[src/rtl/ps2_kbd_pkg.sv]
// Shared constants, prefix-FSM state type and the set-2 scan-code to ASCII lookup
// for the PS/2 keyboard path.
package ps2_kbd_pkg;

  localparam logic [7:0] SC_EXT    = 8'hE0;
  localparam logic [7:0] SC_BREAK  = 8'hF0;
  localparam logic [7:0] SC_LSHIFT = 8'h12;
  localparam logic [7:0] SC_RSHIFT = 8'h59;
  localparam logic [7:0] SC_CAPS   = 8'h58;

  typedef enum logic [1:0] {IDLE, EXT, BRK, EXT_BRK} kbd_state_e;

  // Returns {hit, ascii}. Upper selects capitals for letters only.
  function automatic logic [8:0] scan_to_ascii(input logic [7:0] code, input logic upper);
    logic [7:0] a;
    logic       hit;
    a   = 8'h00;
    hit = 1'b1;
    case (code)
      8'h1C: a = "a";  8'h32: a = "b";  8'h21: a = "c";  8'h23: a = "d";
      8'h24: a = "e";  8'h2B: a = "f";  8'h34: a = "g";  8'h33: a = "h";
      8'h43: a = "i";  8'h3B: a = "j";  8'h42: a = "k";  8'h4B: a = "l";
      8'h3A: a = "m";  8'h31: a = "n";  8'h44: a = "o";  8'h4D: a = "p";
      8'h15: a = "q";  8'h2D: a = "r";  8'h1B: a = "s";  8'h2C: a = "t";
      8'h3C: a = "u";  8'h2A: a = "v";  8'h1D: a = "w";  8'h22: a = "x";
      8'h35: a = "y";  8'h1A: a = "z";
      8'h45: a = "0";  8'h16: a = "1";  8'h1E: a = "2";  8'h26: a = "3";
      8'h25: a = "4";  8'h2E: a = "5";  8'h36: a = "6";  8'h3D: a = "7";
      8'h3E: a = "8";  8'h46: a = "9";
      8'h29: a = 8'h20;
      8'h5A: a = 8'h0D;
      8'h66: a = 8'h08;
      default: hit = 1'b0;
    endcase
    if (upper && (a >= "a") && (a <= "z")) a = a - 8'h20;
    return {hit, a};
  endfunction

endpackage

[src/rtl/kbd_sync_fifo.sv]
// First-word-fall-through synchronous FIFO. A push into a full FIFO is accepted
// only when a pop happens in the same cycle; dout holds the last popped word when empty.
module kbd_sync_fifo #(
  parameter int WIDTH = 8,
  parameter int DEPTH = 4,
  parameter int CNT_W = $clog2(DEPTH) + 1
) (
  input  logic             clk,
  input  logic             resetn,
  input  logic             push,
  input  logic [WIDTH-1:0] din,
  input  logic             pop,
  output logic [WIDTH-1:0] dout,
  output logic             full,
  output logic             empty,
  output logic [CNT_W-1:0] count
);

  localparam int AW = $clog2(DEPTH);

  logic [WIDTH-1:0] mem_q [DEPTH];
  logic [AW-1:0]    wr_ptr_q, wr_ptr_d, rd_ptr_q, rd_ptr_d;
  logic [CNT_W-1:0] count_q, count_d;
  logic [WIDTH-1:0] last_q, last_d;
  logic             do_push, do_pop;

  assign empty   = (count_q == '0);
  assign full    = (count_q == CNT_W'(DEPTH));
  assign count   = count_q;
  assign do_pop  = pop && !empty;
  assign do_push = push && (!full || do_pop);
  assign dout    = empty ? last_q : mem_q[rd_ptr_q];

  always_comb begin
    wr_ptr_d = wr_ptr_q;
    rd_ptr_d = rd_ptr_q;
    count_d  = count_q;
    last_d   = last_q;
    if (do_push) wr_ptr_d = wr_ptr_q + 1'b1;
    if (do_pop) begin
      rd_ptr_d = rd_ptr_q + 1'b1;
      last_d   = mem_q[rd_ptr_q];
    end
    case ({do_push, do_pop})
      2'b10:   count_d = count_q + 1'b1;
      2'b01:   count_d = count_q - 1'b1;
      default: count_d = count_q;
    endcase
  end

  always_ff @(posedge clk or negedge resetn) begin
    if (!resetn) begin
      wr_ptr_q <= '0;
      rd_ptr_q <= '0;
      count_q  <= '0;
      last_q   <= '0;
    end else begin
      wr_ptr_q <= wr_ptr_d;
      rd_ptr_q <= rd_ptr_d;
      count_q  <= count_d;
      last_q   <= last_d;
    end
  end

  // Storage needs no reset: a slot is only read after it has been written.
  always_ff @(posedge clk) begin
    if (do_push) mem_q[wr_ptr_q] <= din;
  end

endmodule

[src/rtl/ps2_ascii_decoder.sv]
// PS/2 set-2 scan-code to ASCII decoder with prefix FSM, shift tracking and output FIFO.
// Optional caps-lock handling is built when PS2_CAPS_LOCK_EN is defined.
module ps2_ascii_decoder
  import ps2_kbd_pkg::*;
#(
  parameter int FIFO_DEPTH = 4,
  parameter int CNT_W      = $clog2(FIFO_DEPTH) + 1
) (
  input  logic             clk,
  input  logic             resetn,
  input  logic             scan_valid,
  input  logic [7:0]       scan_code,
  input  logic             letter_case,
  input  logic             out_ready,
  output logic             ascii_valid,
  output logic [7:0]       ascii_code,
  output logic [CNT_W-1:0] fifo_count,
  output logic             overflow,
  input  logic             overflow_clr
);

  kbd_state_e state_q, state_d;
  logic       lshift_q, lshift_d, rshift_q, rshift_d;
  logic       overflow_q, overflow_d;
  logic       make_vld, brk_vld, is_mod, upper, push, full, empty, drop;
  logic [8:0] lut;

`ifdef PS2_CAPS_LOCK_EN
  logic caps_q, caps_d, caps_held_q, caps_held_d;
`endif

  always_comb begin
    state_d  = state_q;
    lshift_d = lshift_q;
    rshift_d = rshift_q;
    make_vld = 1'b0;
    brk_vld  = 1'b0;
    if (scan_valid) begin
      case (state_q)
        IDLE: begin
          if (scan_code == SC_EXT)        state_d = EXT;
          else if (scan_code == SC_BREAK) state_d = BRK;
          else                            make_vld = 1'b1;
        end
        EXT: begin
          if (scan_code == SC_BREAK)   state_d = EXT_BRK;
          else if (scan_code != SC_EXT) state_d = IDLE;
        end
        BRK: begin
          if (scan_code != SC_EXT && scan_code != SC_BREAK) begin
            state_d = IDLE;
            brk_vld = 1'b1;
          end
        end
        default: state_d = IDLE;
      endcase
    end
    if (make_vld && scan_code == SC_LSHIFT) lshift_d = 1'b1;
    if (make_vld && scan_code == SC_RSHIFT) rshift_d = 1'b1;
    if (brk_vld && scan_code == SC_LSHIFT)  lshift_d = 1'b0;
    if (brk_vld && scan_code == SC_RSHIFT)  rshift_d = 1'b0;
  end

`ifdef PS2_CAPS_LOCK_EN
  // Toggle only on the first make so typematic repeats of caps lock are ignored.
  always_comb begin
    caps_d      = caps_q;
    caps_held_d = caps_held_q;
    if (make_vld && scan_code == SC_CAPS) begin
      caps_held_d = 1'b1;
      if (!caps_held_q) caps_d = ~caps_q;
    end
    if (brk_vld && scan_code == SC_CAPS) caps_held_d = 1'b0;
  end

  always_ff @(posedge clk or negedge resetn) begin
    if (!resetn) begin
      caps_q      <= 1'b0;
      caps_held_q <= 1'b0;
    end else begin
      caps_q      <= caps_d;
      caps_held_q <= caps_held_d;
    end
  end

  assign upper  = letter_case ^ (lshift_q | rshift_q) ^ caps_q;
  assign is_mod = (scan_code == SC_LSHIFT) || (scan_code == SC_RSHIFT) || (scan_code == SC_CAPS);
`else
  assign upper  = letter_case ^ (lshift_q | rshift_q);
  assign is_mod = (scan_code == SC_LSHIFT) || (scan_code == SC_RSHIFT);
`endif

  assign lut  = scan_to_ascii(scan_code, upper);
  assign push = make_vld && !is_mod && lut[8];
  // Full implies non-empty, so only out_ready decides whether the push fits.
  assign drop = push && full && !out_ready;

  always_comb begin
    overflow_d = overflow_q;
    if (overflow_clr) overflow_d = 1'b0;
    if (drop)         overflow_d = 1'b1;
  end

  always_ff @(posedge clk or negedge resetn) begin
    if (!resetn) begin
      state_q    <= IDLE;
      lshift_q   <= 1'b0;
      rshift_q   <= 1'b0;
      overflow_q <= 1'b0;
    end else begin
      state_q    <= state_d;
      lshift_q   <= lshift_d;
      rshift_q   <= rshift_d;
      overflow_q <= overflow_d;
    end
  end

  kbd_sync_fifo #(.WIDTH(8), .DEPTH(FIFO_DEPTH), .CNT_W(CNT_W)) u_fifo (
    .clk    (clk),
    .resetn (resetn),
    .push   (push),
    .din    (lut[7:0]),
    .pop    (out_ready),
    .dout   (ascii_code),
    .full   (full),
    .empty  (empty),
    .count  (fifo_count)
  );

  assign ascii_valid = !empty;
  assign overflow    = overflow_q;

endmodule

[config.mk]
export PLATFORM = ihp-sg13g2
export DESIGN_NAME = ps2_ascii_decoder
export DESIGN_NICKNAME = d
export VERILOG_FILES = /design/src/rtl/ps2_kbd_pkg.sv /design/src/rtl/kbd_sync_fifo.sv /design/src/rtl/ps2_ascii_decoder.sv
export SDC_FILE = /design/constraint.sdc
export NUM_CORES = 1
export LEC_CHECK = 0
export BUFFER_PORTS_ARGS = -buffer_cell sg13g2_buf_2
export CORE_ASPECT_RATIO = 0.9
export CORE_MARGIN = 20
export CORE_UTILIZATION = 60
export DETAILED_ROUTE_END_ITERATION = 7
export PLACE_DENSITY = 0.82
export SLEW_MARGIN = 20
export SYNTH_ARGS = -nofsm -noshare
export SYNTH_HDL_FRONTEND = slang
export SYNTH_SLANG_ARGS = --single-unit
export TNS_END_PERCENT = 100
[constraint.sdc]
create_clock -name clk -period 3.9 [get_ports clk]
set_input_delay 0.78 -clock clk [delete_from_list [all_inputs] [get_ports clk]]
set_output_delay 0.78 -clock clk [all_outputs]
set_load 0.05 [all_outputs]
==> results of run 1 <==
-- power breakdown --
group	total, mW	switching, mW	internal (mW)
sequential	0.877	0.0574	0.819
combinational	0.480	0.237	0.242
clock	0.182	0.0961	0.0856
-- area by class of cell --
cell class | instances | area, um2
fillers | 466 | 3190
multi-input cells | 263 | 3160
flip-flops and latches | 47 | 2300
repair buffers | 49 | 401
tie cells | 29 | 210
clock buffers | 9 | 131
inverters | 10 | 54.4
clock inverters | 1 | 5.44
-- registers in the layout, summed over array words and instances (netlist names) --
signal           flops
lshift_q             1
overflow             1
rshift_q             1
state_q              2
u_fifo.count         3
u_fifo.last_q        7
u_fifo.mem_q        28
u_fifo.rd_ptr_q      2
u_fifo.wr_ptr_q      2
-- kinds of logic after synthesis --
kind of cell / after synthesis / share of synthesized area (%)
XOR/XNOR: 8 / 1.98
flip-flops: 47 / 39.2
multiplexers: 51 / 18.1
AND/OR/NAND/NOR: 154 / 24.6
buffers and inverters: 36 / 6.88
other: 2 / 0.247
AO/OA/AOI/OAI: 50 / 9.04
-- cell usage in the layout, fill, tap and decap left out, drive strengths merged, types with 7 or more instances in the layout --
master   n
nor4    14
nand3   12
tiehi   28
a21oi   11
nand2   18
a22oi   13
nor3    18
dfrbpq  47
mux4     7
nand2b  11
buf     58
nor2    31
nor2b   15
o21ai   14
mux2    44
nand4    7
inv     11
-- path summary, 6_finish.rpt --
kind | startpoint | to | slack, ns | cells after the start
worst max-delay path | scan_code[4] | u_fifo.mem_q[2][2] | 0.99 | 10
worst min-delay path | overflow | overflow | 0.30 | 2
worst max register to register | state_q[0] | u_fifo.mem_q[2][2] | 1.89 | 7
worst min register to register | overflow | overflow | 0.30 | 2
max in group asynchronous | resetn | u_fifo.count[0] | 2.81 | 2
min in group asynchronous | resetn | lshift_q | 0.79 | 1
-- metrics by stage --
stage / instances / setup WS [ns]
final: 408 / 0.994
after global routing: 408 / 0.798
after CTS: 408 / 0.993
after detailed placement: 398 / 0.755
after global placement: 398 / 0.854
after floorplan: 375 / 1.77
-- routing by layer --
layer   routed length (um)  global-route usage [%]
Metal2                5250                    20.7
Metal3                4680                    11.5
Metal4                 634                       0
Metal5                  10                       0
-- worst max-delay path, delay by kind of cell --
family | cells | cell delay [ns]
and+or+nand+nor | 5 | 1.40
buffers and inverters | 3 | 0.34
muxes | 1 | 0.31
AOI/OAI and AO/OA | 1 | 0.16
==> out/qor.yml, run 1 <==
clocking:
  clk_pin_slew_ns: 0.04
  cts_made_buffers: 9
  cts_setup_buffers: 0
  htreeDepth: 3
  clock_latency_ns: 0.22
  cts_tree: "done"
  postCtsHoldBufs: 0
  clockBufferDepth: 2
  cts_num_sinks: 47
  ctsResizeCount: 0
  root_buffer: "buf_4"
drt:
  firstDrtPassIters: 4
  vias: 2735
  antenna_left: 0
  drc: 0
  routed_wl_mm: 10.6
  drt_iter0_markers: 213
  viasPerCell: 6.70
  wl_per_cell_um: 25.9
yosys:
  synth_warnings: 1
  synthTopCellsByCount: "dfrbpq_1, mux2_1, nor2_1, nand2_1, nor3_1"
  yosys.area.top_type: "dfrbpq_1"
  synth_cell_types: 36
  synth_area_per_cell_um2: 16.9
  ys_seq_area_share_pct: 39.2
  synth.most_common_cell: "dfrbpq_1"
  synth_flop_cell: "dfrbpq_1"
  ys_ff_latch: 47
  syn_inst: 348
  synth_top_area_share_pct: 39.2
  synthTopCellsByArea: "dfrbpq_1, mux2_1, mux4_1"
  syn-cell-area_um2: 5880
sta:
  final-setup-viol-count: 0
  period_minus_slack_ns: 2.91
  slew_headroom_pct: 58.8
  hold_ws_ns: 0.299
  clock_skew_ns: 0.00338
  tightest_slew_ns: 1.03
  fmax_mhz: 344
  finalSetupTns_ns: 0
  rsz0062_at_grt: "false"
  hold_viol: 0
  drv_fanout: 0
  maxSlewViolCount: 0
  fin_crit_sh_pct: 74.5
hold_path:
  hold_class: "reg -> reg"
die:
  pin_count: 27
  die_x_um: 144
  rows: 24
  initial_core_util_pct: 62.2
  nWellTaps: 0
  die_h_um: 134
  coreArea_um2: 9450
  die-area_um2: 19300
run:
  maxCapViolCount: 0
power:
  totalPowerFinal_mw: 1.54
  p_leak_nw: 229
  power_density_nw_per_um2: 246
  ir_worst_vdd_mv: 3.60
setup_path:
  cp-end-kind: "flop"
  crit_arrival_ns: 3.01
  path_class: "in -> reg"
  max_stage_delay_ns: 0.82
  worstPathCellList: "buf_2 -> buf_1 -> buf_1 -> nand2b_1 -> nor2_1 -> a221oi_1 -> nand4_1 -> nor3_2 -> nor4_1 -> mux2_1"
  crit_top_cell: "buf_1"
  crit_path_top_delay_cell: "nor4_1"
  critPathRequiredTime_ns: 4.00
  start_kind: "input pin"
  worstPathMaxFanout: 7
status:
  status: "finished clean"
final_layout:
  drive_above_1_share_pct: 9.31
  design_area_um2: 6260
  diodes: 0
  utilization_pct: 66.3
  nNetsFinal: 423
  area_growth_pct: 6.51
place:
  gp_congestion: 0.493
  placed_area_um2: 6130
  dp_hpwl_mm: 8.40
  port_buffers: 25
grt:
  grt_max_degree: 9
  grt.total_usage_pct: 7.73
  antenna_found_initial: 0
  grt_pass1_vias: 2704
  grt_pass1_wl_mm: 17.3
  grt_overflow: 0
(Power assumes the default switching activity.)
==> run 2: changes to the inputs <==
--- a/config.mk
+++ b/config.mk
@@ -8,9 +8,9 @@
 export BUFFER_PORTS_ARGS = -buffer_cell sg13g2_buf_2
 export CORE_ASPECT_RATIO = 0.9
 export CORE_MARGIN = 20
-export CORE_UTILIZATION = 60
+export CORE_UTILIZATION = 54
 export DETAILED_ROUTE_END_ITERATION = 7
-export PLACE_DENSITY = 0.82
+export PLACE_DENSITY = 0.77
 export SLEW_MARGIN = 20
 export SYNTH_ARGS = -nofsm -noshare
 export SYNTH_HDL_FRONTEND = slang
==> constraint.sdc (replaced) <==
create_clock -name clk -period 2.51 [get_ports clk]
set_input_delay 0.502 -clock clk [delete_from_list [all_inputs] [get_ports clk]]
set_output_delay 0.502 -clock clk [all_outputs]
set_load 0.05 [all_outputs]
==> run 2 against run 1 <==
Net effect:
- wire length shrank 3.0%
- critical path depth is the same
- combinational power grew 54%
- setup slack lost 0.61 ns
- critical path type unchanged
==> out/qor.yml, run 2 (synthesized netlist as in run 1, its figures left out) <==
run:
  maxCapViolCount: 0  # unchanged
sta:
  tightest_slew_ns: 0.326  # -0.706 ns
  hold_ws_ns: 0.301  # +0.00212 ns
  slew_headroom_pct: 87.0  # +28 points
  drv_fanout: 0  # unchanged
  hold_viol: 0  # unchanged
  clock_skew_ns: 0.00466  # +0.00128 ns
  fin_crit_sh_pct: 84.5
  final-setup-viol-count: 0  # unchanged
  finalSetupTns_ns: 0  # unchanged
  maxSlewViolCount: 0  # unchanged
  period_minus_slack_ns: 2.12
  fmax_mhz: 471
  rsz0062_at_grt: "false"
final_layout:
  utilization_pct: 61.1  # -5.2 points
  drive_above_1_share_pct: 9.64  # +0.32 points
  max_flop_register: "u_fifo.mem_q"
  final_cell_mix: "dfrbpq_1, mux2_1, nor2_1, buf_1, tiehi"
  largest_register_ffs: 28  # unchanged
  diodes: 0  # unchanged
  nNetsFinal: 430  # +1.7%
  area_growth_pct: 7.44
  final_common_cell: "dfrbpq_1"
grt:
  grt_pass1_wl_mm: 16.8  # -2.6%
  grt.total_usage_pct: 6.96  # -0.76 points
  grt_pass1_vias: 2781  # +2.8%
  grt_overflow: 0  # unchanged
  antenna_found_initial: 0  # unchanged
  grt_max_degree: 9  # unchanged
hold_path:
  min-delay-start: "overflow"
  hold_class: "reg -> reg"
  worstHoldPathCells: 2  # unchanged
  whs_endpoint: "overflow"
clocking:
  htreeDepth: 3  # unchanged
  clock_latency_ns: 0.23  # about the same
  clockBufferDepth: 2  # unchanged
  cts_setup_buffers: 0  # unchanged
  ctsResizeCount: 0  # unchanged
  postCtsHoldBufs: 0  # unchanged
  root_buffer: "buf_4"
  clk_pin_slew_ns: 0.05  # about the same
  cts_tree: "done"
  cts_num_sinks: 47  # unchanged
  cts_made_buffers: 9  # unchanged
setup_path:
  r2r_slack_ns: 1.01  # -0.88 ns
  critPathRequiredTime_ns: 2.62  # -1.38 ns
  worstPathMaxFanout: 8  # +1
  path_class: "in -> reg"
  crit_arrival_ns: 2.23  # -0.78 ns
  cp-end-kind: "flop"
  start_kind: "input pin"
  reg2reg_depth: 8  # +1
  r2r_end: "u_fifo.mem_q[3][0]"
  timing.rr.start: "state_q[0]"
die:
  die_x_um: 150  # +3.9%
  die-area_um2: 20800  # +7.9%
  coreArea_um2: 10300  # +9.4%
  nWellTaps: 0  # unchanged
  pin_count: 27  # unchanged
  initial_core_util_pct: 56.8  # -5.4 points
  die_h_um: 139  # +3.8%
  rows: 25  # +4.2%
power:
  p_seq_share_pct: 57.0  # about the same
  power_density_nw_per_um2: 379  # +54%
  switching_share_pct: 25.6  # +0.16 points
  power.internal_mw: 1.78  # +55%
  p_leak_nw: 282  # +23%
  clockPowerShare_pct: 12.1  # +0.3 points
  netSwitchingPower_uw: 612  # +57%
  ir_worst_vdd_mv: 4.52  # +26%
  totalPowerFinal_mw: 2.39  # +56%
  power_frac_comb_pct: 30.9  # -0.3 points
place:
  dp_hpwl_mm: 8.06  # -4.1%
  gp_congestion: 0.480  # -2.6%
  port_buffers: 25  # unchanged
drt:
  routed_wl_mm: 10.3  # -3.0%
  metal4WireLength_um: 484  # -24%
  viasPerCell: 6.64  # -0.97%
  wl_per_cell_um: 24.7  # -4.6%
  vias: 2755  # +0.73%
  wl_metal2_mm: 4.83  # -8.0%
  routed-wl-metal3_mm: 4.93  # +5.2%
  drt_iter0_markers: 264  # +24%
  antenna_left: 0  # unchanged
  firstDrtPassIters: 4  # unchanged
  drc: 0  # unchanged
status:
  status: "finished clean"
-- run 2: cell count changes in the layout (fill, tap and decap cells not counted) --
cell,previous run,this run
buf_2,25,27
buf_1,24,29
-- run 2: how the worst max path moves through the flow --
stage	startpoint	to	slack, ns	cells after the start
2_1_floorplan	scan_code[4]	u_fifo.mem_q[0][6]	0.66	10
3_3_place_gp	scan_code[0]	u_fifo.mem_q[0][3]	0.26	10
3_5_place_dp	scan_code[0]	u_fifo.mem_q[0][2]	0.19	10
4_1_cts	scan_code[0]	u_fifo.mem_q[3][1]	0.43	10
5_1_grt	scan_code[1]	u_fifo.mem_q[0][2]	0.28	10
6_report	scan_code[0]	u_fifo.mem_q[3][1]	0.39	10
-- run 2: metrics by stage --
stage               std cells  cell area, um2  setup slack (ns)
detailed placement        405            6180             0.193
finish                    415            6320             0.388
global route              415            6320             0.276
CTS                       415            6320             0.429
floorplan                 375            6070             0.660
global placement          405            6180             0.263
-- run 2: worst max-delay path: stages --
cell     delay [ns]
buf_2          0.09
buf_1          0.10
inv_1          0.14
mux2_1         0.21
a22oi_1        0.18
nand4_1        0.26
nor3_2         0.26
nor4_1         0.10
buf_1          0.21
mux2_1         0.18
-- run 2: power by group through the flow --
stage | combinational (mW) | sequential (mW) | clock [mW]
6_report | 0.740 | 1.36 | 0.291
3_3_place_gp | 0.726 | 1.38 | 0
4_1_cts | 0.744 | 1.37 | 0.297
3_5_place_dp | 0.742 | 1.38 | 0
5_1_grt | 0.795 | 1.38 | 0.323
2_1_floorplan | 0.613 | 1.35 | 0
-- run 2: cell type report --
class	count	area (um2)
inverter	10	54.4
clock buffer	9	131
sequential	47	2300
tie	29	210
timing repair buffer	56	455
clock inverter	1	5.44
fill	540	4030
multi-input combinational	263	3160
-- run 2: layer usage --
layer	track usage, %	up-vias	part of all wire [%]
Metal5	0	-	0.16
Metal4	0.0872	4	4.7
Metal3	12.0	93	48
Metal2	16.2	1247	47
Metal1	-	1411	-
==> run 3: changes to the inputs <==
--- a/config.mk
+++ b/config.mk
@@ -8,9 +8,9 @@
 export BUFFER_PORTS_ARGS = -buffer_cell sg13g2_buf_2
 export CORE_ASPECT_RATIO = 0.9
 export CORE_MARGIN = 20
-export CORE_UTILIZATION = 54
+export CORE_UTILIZATION = 60
 export DETAILED_ROUTE_END_ITERATION = 7
-export PLACE_DENSITY = 0.77
+export PLACE_DENSITY = 0.82
 export SLEW_MARGIN = 20
 export SYNTH_ARGS = -nofsm -noshare
 export SYNTH_HDL_FRONTEND = slang
==> constraint.sdc (replaced) <==
create_clock -name clk -period 2.1 [get_ports clk]
set_input_delay 0.42 -clock clk [delete_from_list [all_inputs] [get_ports clk]]
set_output_delay 0.42 -clock clk [all_outputs]
set_load 0.05 [all_outputs]
==> run 3 against run 2 <==
Net effect:
- sequential power rose by 21%
- via count rose by 3.4%
- critical path depth rose by 1
- die area fell by 7.3%
- setup slack got worse by 0.10 ns
- clock skew rose by 0.00060 ns
- worst hold slack improved by 0.0046 ns
- register-to-register slack got worse by 0.36 ns
- flip-flop and latch count did not move
- clock-buffer cell count did not move
- core utilization rose by 7.4 points
- sequential share of layout area fell by 0.88 points
==> out/qor.yml, run 3 (synthesized netlist as in run 1, its figures left out) <==
status:
  status: "finished clean"
sta:
  maxSlewViolCount: 0  # unchanged
  tightest_slew_ns: 0.332  # +0.00516 ns
  fmax_mhz: 551
  slew_headroom_pct: 86.8  # -0.21 points
  fin_crit_sh_pct: 86.4
  clock_skew_ns: 0.00526  # +0.000604 ns
  finalSetupTns_ns: 0  # unchanged
  hold_viol: 0  # unchanged
  final-setup-viol-count: 0  # unchanged
  drv_fanout: 0  # unchanged
  rsz0062_at_grt: "false"
  period_minus_slack_ns: 1.81
die:
  coreArea_um2: 9450  # -8.6%
  die_x_um: 144  # -3.8%
  rows: 24  # -4.0%
  pin_count: 27  # unchanged
  die_h_um: 134  # -3.7%
  die-area_um2: 19300  # -7.3%
  nWellTaps: 0  # unchanged
  initial_core_util_pct: 62.2  # +5.4 points
setup_path:
  start_kind: "input pin"
  critPathRequiredTime_ns: 2.21  # -0.41 ns
  crit_arrival_ns: 1.93  # -0.30 ns
  worstPathMaxFanout: 8  # unchanged
  cp-end-kind: "flop"
  path_class: "in -> reg"
final_layout:
  area_growth_pct: 10.1
  multiInputGateArea_um2: 3160  # unchanged
  fillers: 463  # -14%
  max_flop_register: "u_fifo.mem_q"
  nNetsFinal: 450  # +4.7%
  final_common_cell: "dfrbpq_1"
  largest_register_ffs: 28  # unchanged
  regArea_um2: 2300  # unchanged
  drive_above_1_share_pct: 10.6  # +0.94 points
  final_cell_mix: "dfrbpq_1, mux2_1, buf_1, buf_2, nor2_1"
  diodes: 0  # unchanged
drt:
  wl_per_cell_um: 25.3  # +2.4%
  firstDrtPassIters: 4  # unchanged
  metal4WireLength_um: 507  # +4.8%
  viasPerCell: 6.55  # -1.3%
  drc: 0  # unchanged
  routed-wl-metal3_mm: 4.97  # +0.83%
  vias: 2850  # +3.4%
  wl_metal2_mm: 5.53  # +14%
  drt_iter0_markers: 312  # +18%
  routed_wl_mm: 11.0  # +7.3%
  antenna_left: 0  # unchanged
clocking:
  ctsResizeCount: 0  # unchanged
  htreeDepth: 3  # unchanged
  clk_pin_slew_ns: 0.04  # about the same
  clock_latency_ns: 0.23  # about the same
  cts_num_sinks: 47  # unchanged
  cts_made_buffers: 9  # unchanged
  postCtsHoldBufs: 0  # unchanged
  cts_setup_buffers: 0  # unchanged
  cts_tree: "done"
  root_buffer: "buf_4"
  clockBufferDepth: 2  # unchanged
place:
  port_buffers: 25  # unchanged
  gp_congestion: 0.529  # +10%
  dp_hpwl_mm: 8.77  # +8.7%
grt:
  grt.total_usage_pct: 8.20  # +1.2 points
  grt_max_degree: 9  # unchanged
  grt_pass1_wl_mm: 18.2  # +8.4%
  grt_pass1_vias: 2951  # +6.1%
  antenna_found_initial: 0  # unchanged
  grt_overflow: 0  # unchanged
power:
  ir_worst_vdd_mv: 5.73  # +27%
  totalPowerFinal_mw: 2.88  # +20%
  power_density_nw_per_um2: 445  # +17%
  p_leak_nw: 217  # -23%
hold_path:
  hold_class: "reg -> reg"
run:
  maxCapViolCount: 0  # unchanged
run 3: cell count changes in the layout (fill, tap and decap cells not counted):
| cell | change |
|---|---|
| buf_2 | +6 |
| buf_1 | +14 |
run 3: area by class of cell:
class                      count  share of cell area (%)
inverter                      10                   0.841
clock buffer                   9                    2.02
multi-input combinational    263                    48.8
timing repair buffer          76                    9.45
clock inverter                 1                  0.0841
sequential                    47                    35.6
tie                           29                    3.25
run 3: per-layer routing:
layer / global-route usage, % / up-vias / part of all wire (%)
Metal3: 12.5 / 90 / 45
Metal5: 0 / - / 0
Metal4: 0.123 / 0 / 4.6
Metal2: 21.4 / 1312 / 50
Metal1: - / 1448 / -
run 3: worst max-delay path, stage by stage:
cell	delay, ns
buf_2	0.09
or2_1	0.12
buf_2	0.13
nor2_1	0.06
a221oi_1	0.18
nand4_1	0.21
nor3_2	0.20
buf_1	0.19
buf_2	0.13
or3_1	0.09
and4_1	0.13
run 3: through the flow:
| stage | instances | cell area [um2] | hold slack (ns) | setup slack (ns) | util [%] |
|---|---|---|---|---|---|
| CTS | 435 | 6470 | 0.311 | 0.302 | 68.5 |
| global placement | 425 | 6340 | 0.284 | 0.167 | 67.1 |
| detailed placement | 425 | 6340 | 0.298 | 0.0922 | 67.1 |
| finish | 435 | 6470 | 0.306 | 0.286 | 68.5 |
| global route | 435 | 6470 | 0.325 | 0.176 | 68.5 |
| floorplan | 375 | 6070 | 0.271 | 0.332 | - |
run 3: worst paths after layout:
| path | startpoint | to | slack [ns] | cells past startpoint |
|---|---|---|---|---|
| worst max-delay path | scan_code[6] | u_fifo.count[2] | 0.29 | 11 |
| worst min-delay path | state_q[0] | state_q[0] | 0.31 | 2 |
| worst max register to register | state_q[0] | u_fifo.mem_q[0][3] | 0.65 | 8 |
| worst min register to register | state_q[0] | state_q[0] | 0.31 | 2 |
| max in group asynchronous | resetn | u_fifo.last_q[6] | 1.36 | 2 |
| min in group asynchronous | resetn | u_fifo.wr_ptr_q[1] | 0.43 | 1 |
run 3: power breakdown:
part           total (mW)  switching, mW  internal, mW
clock               0.344          0.185         0.159
sequential           1.64          0.118          1.52
combinational       0.895          0.440         0.456
total                2.88          0.743          2.14
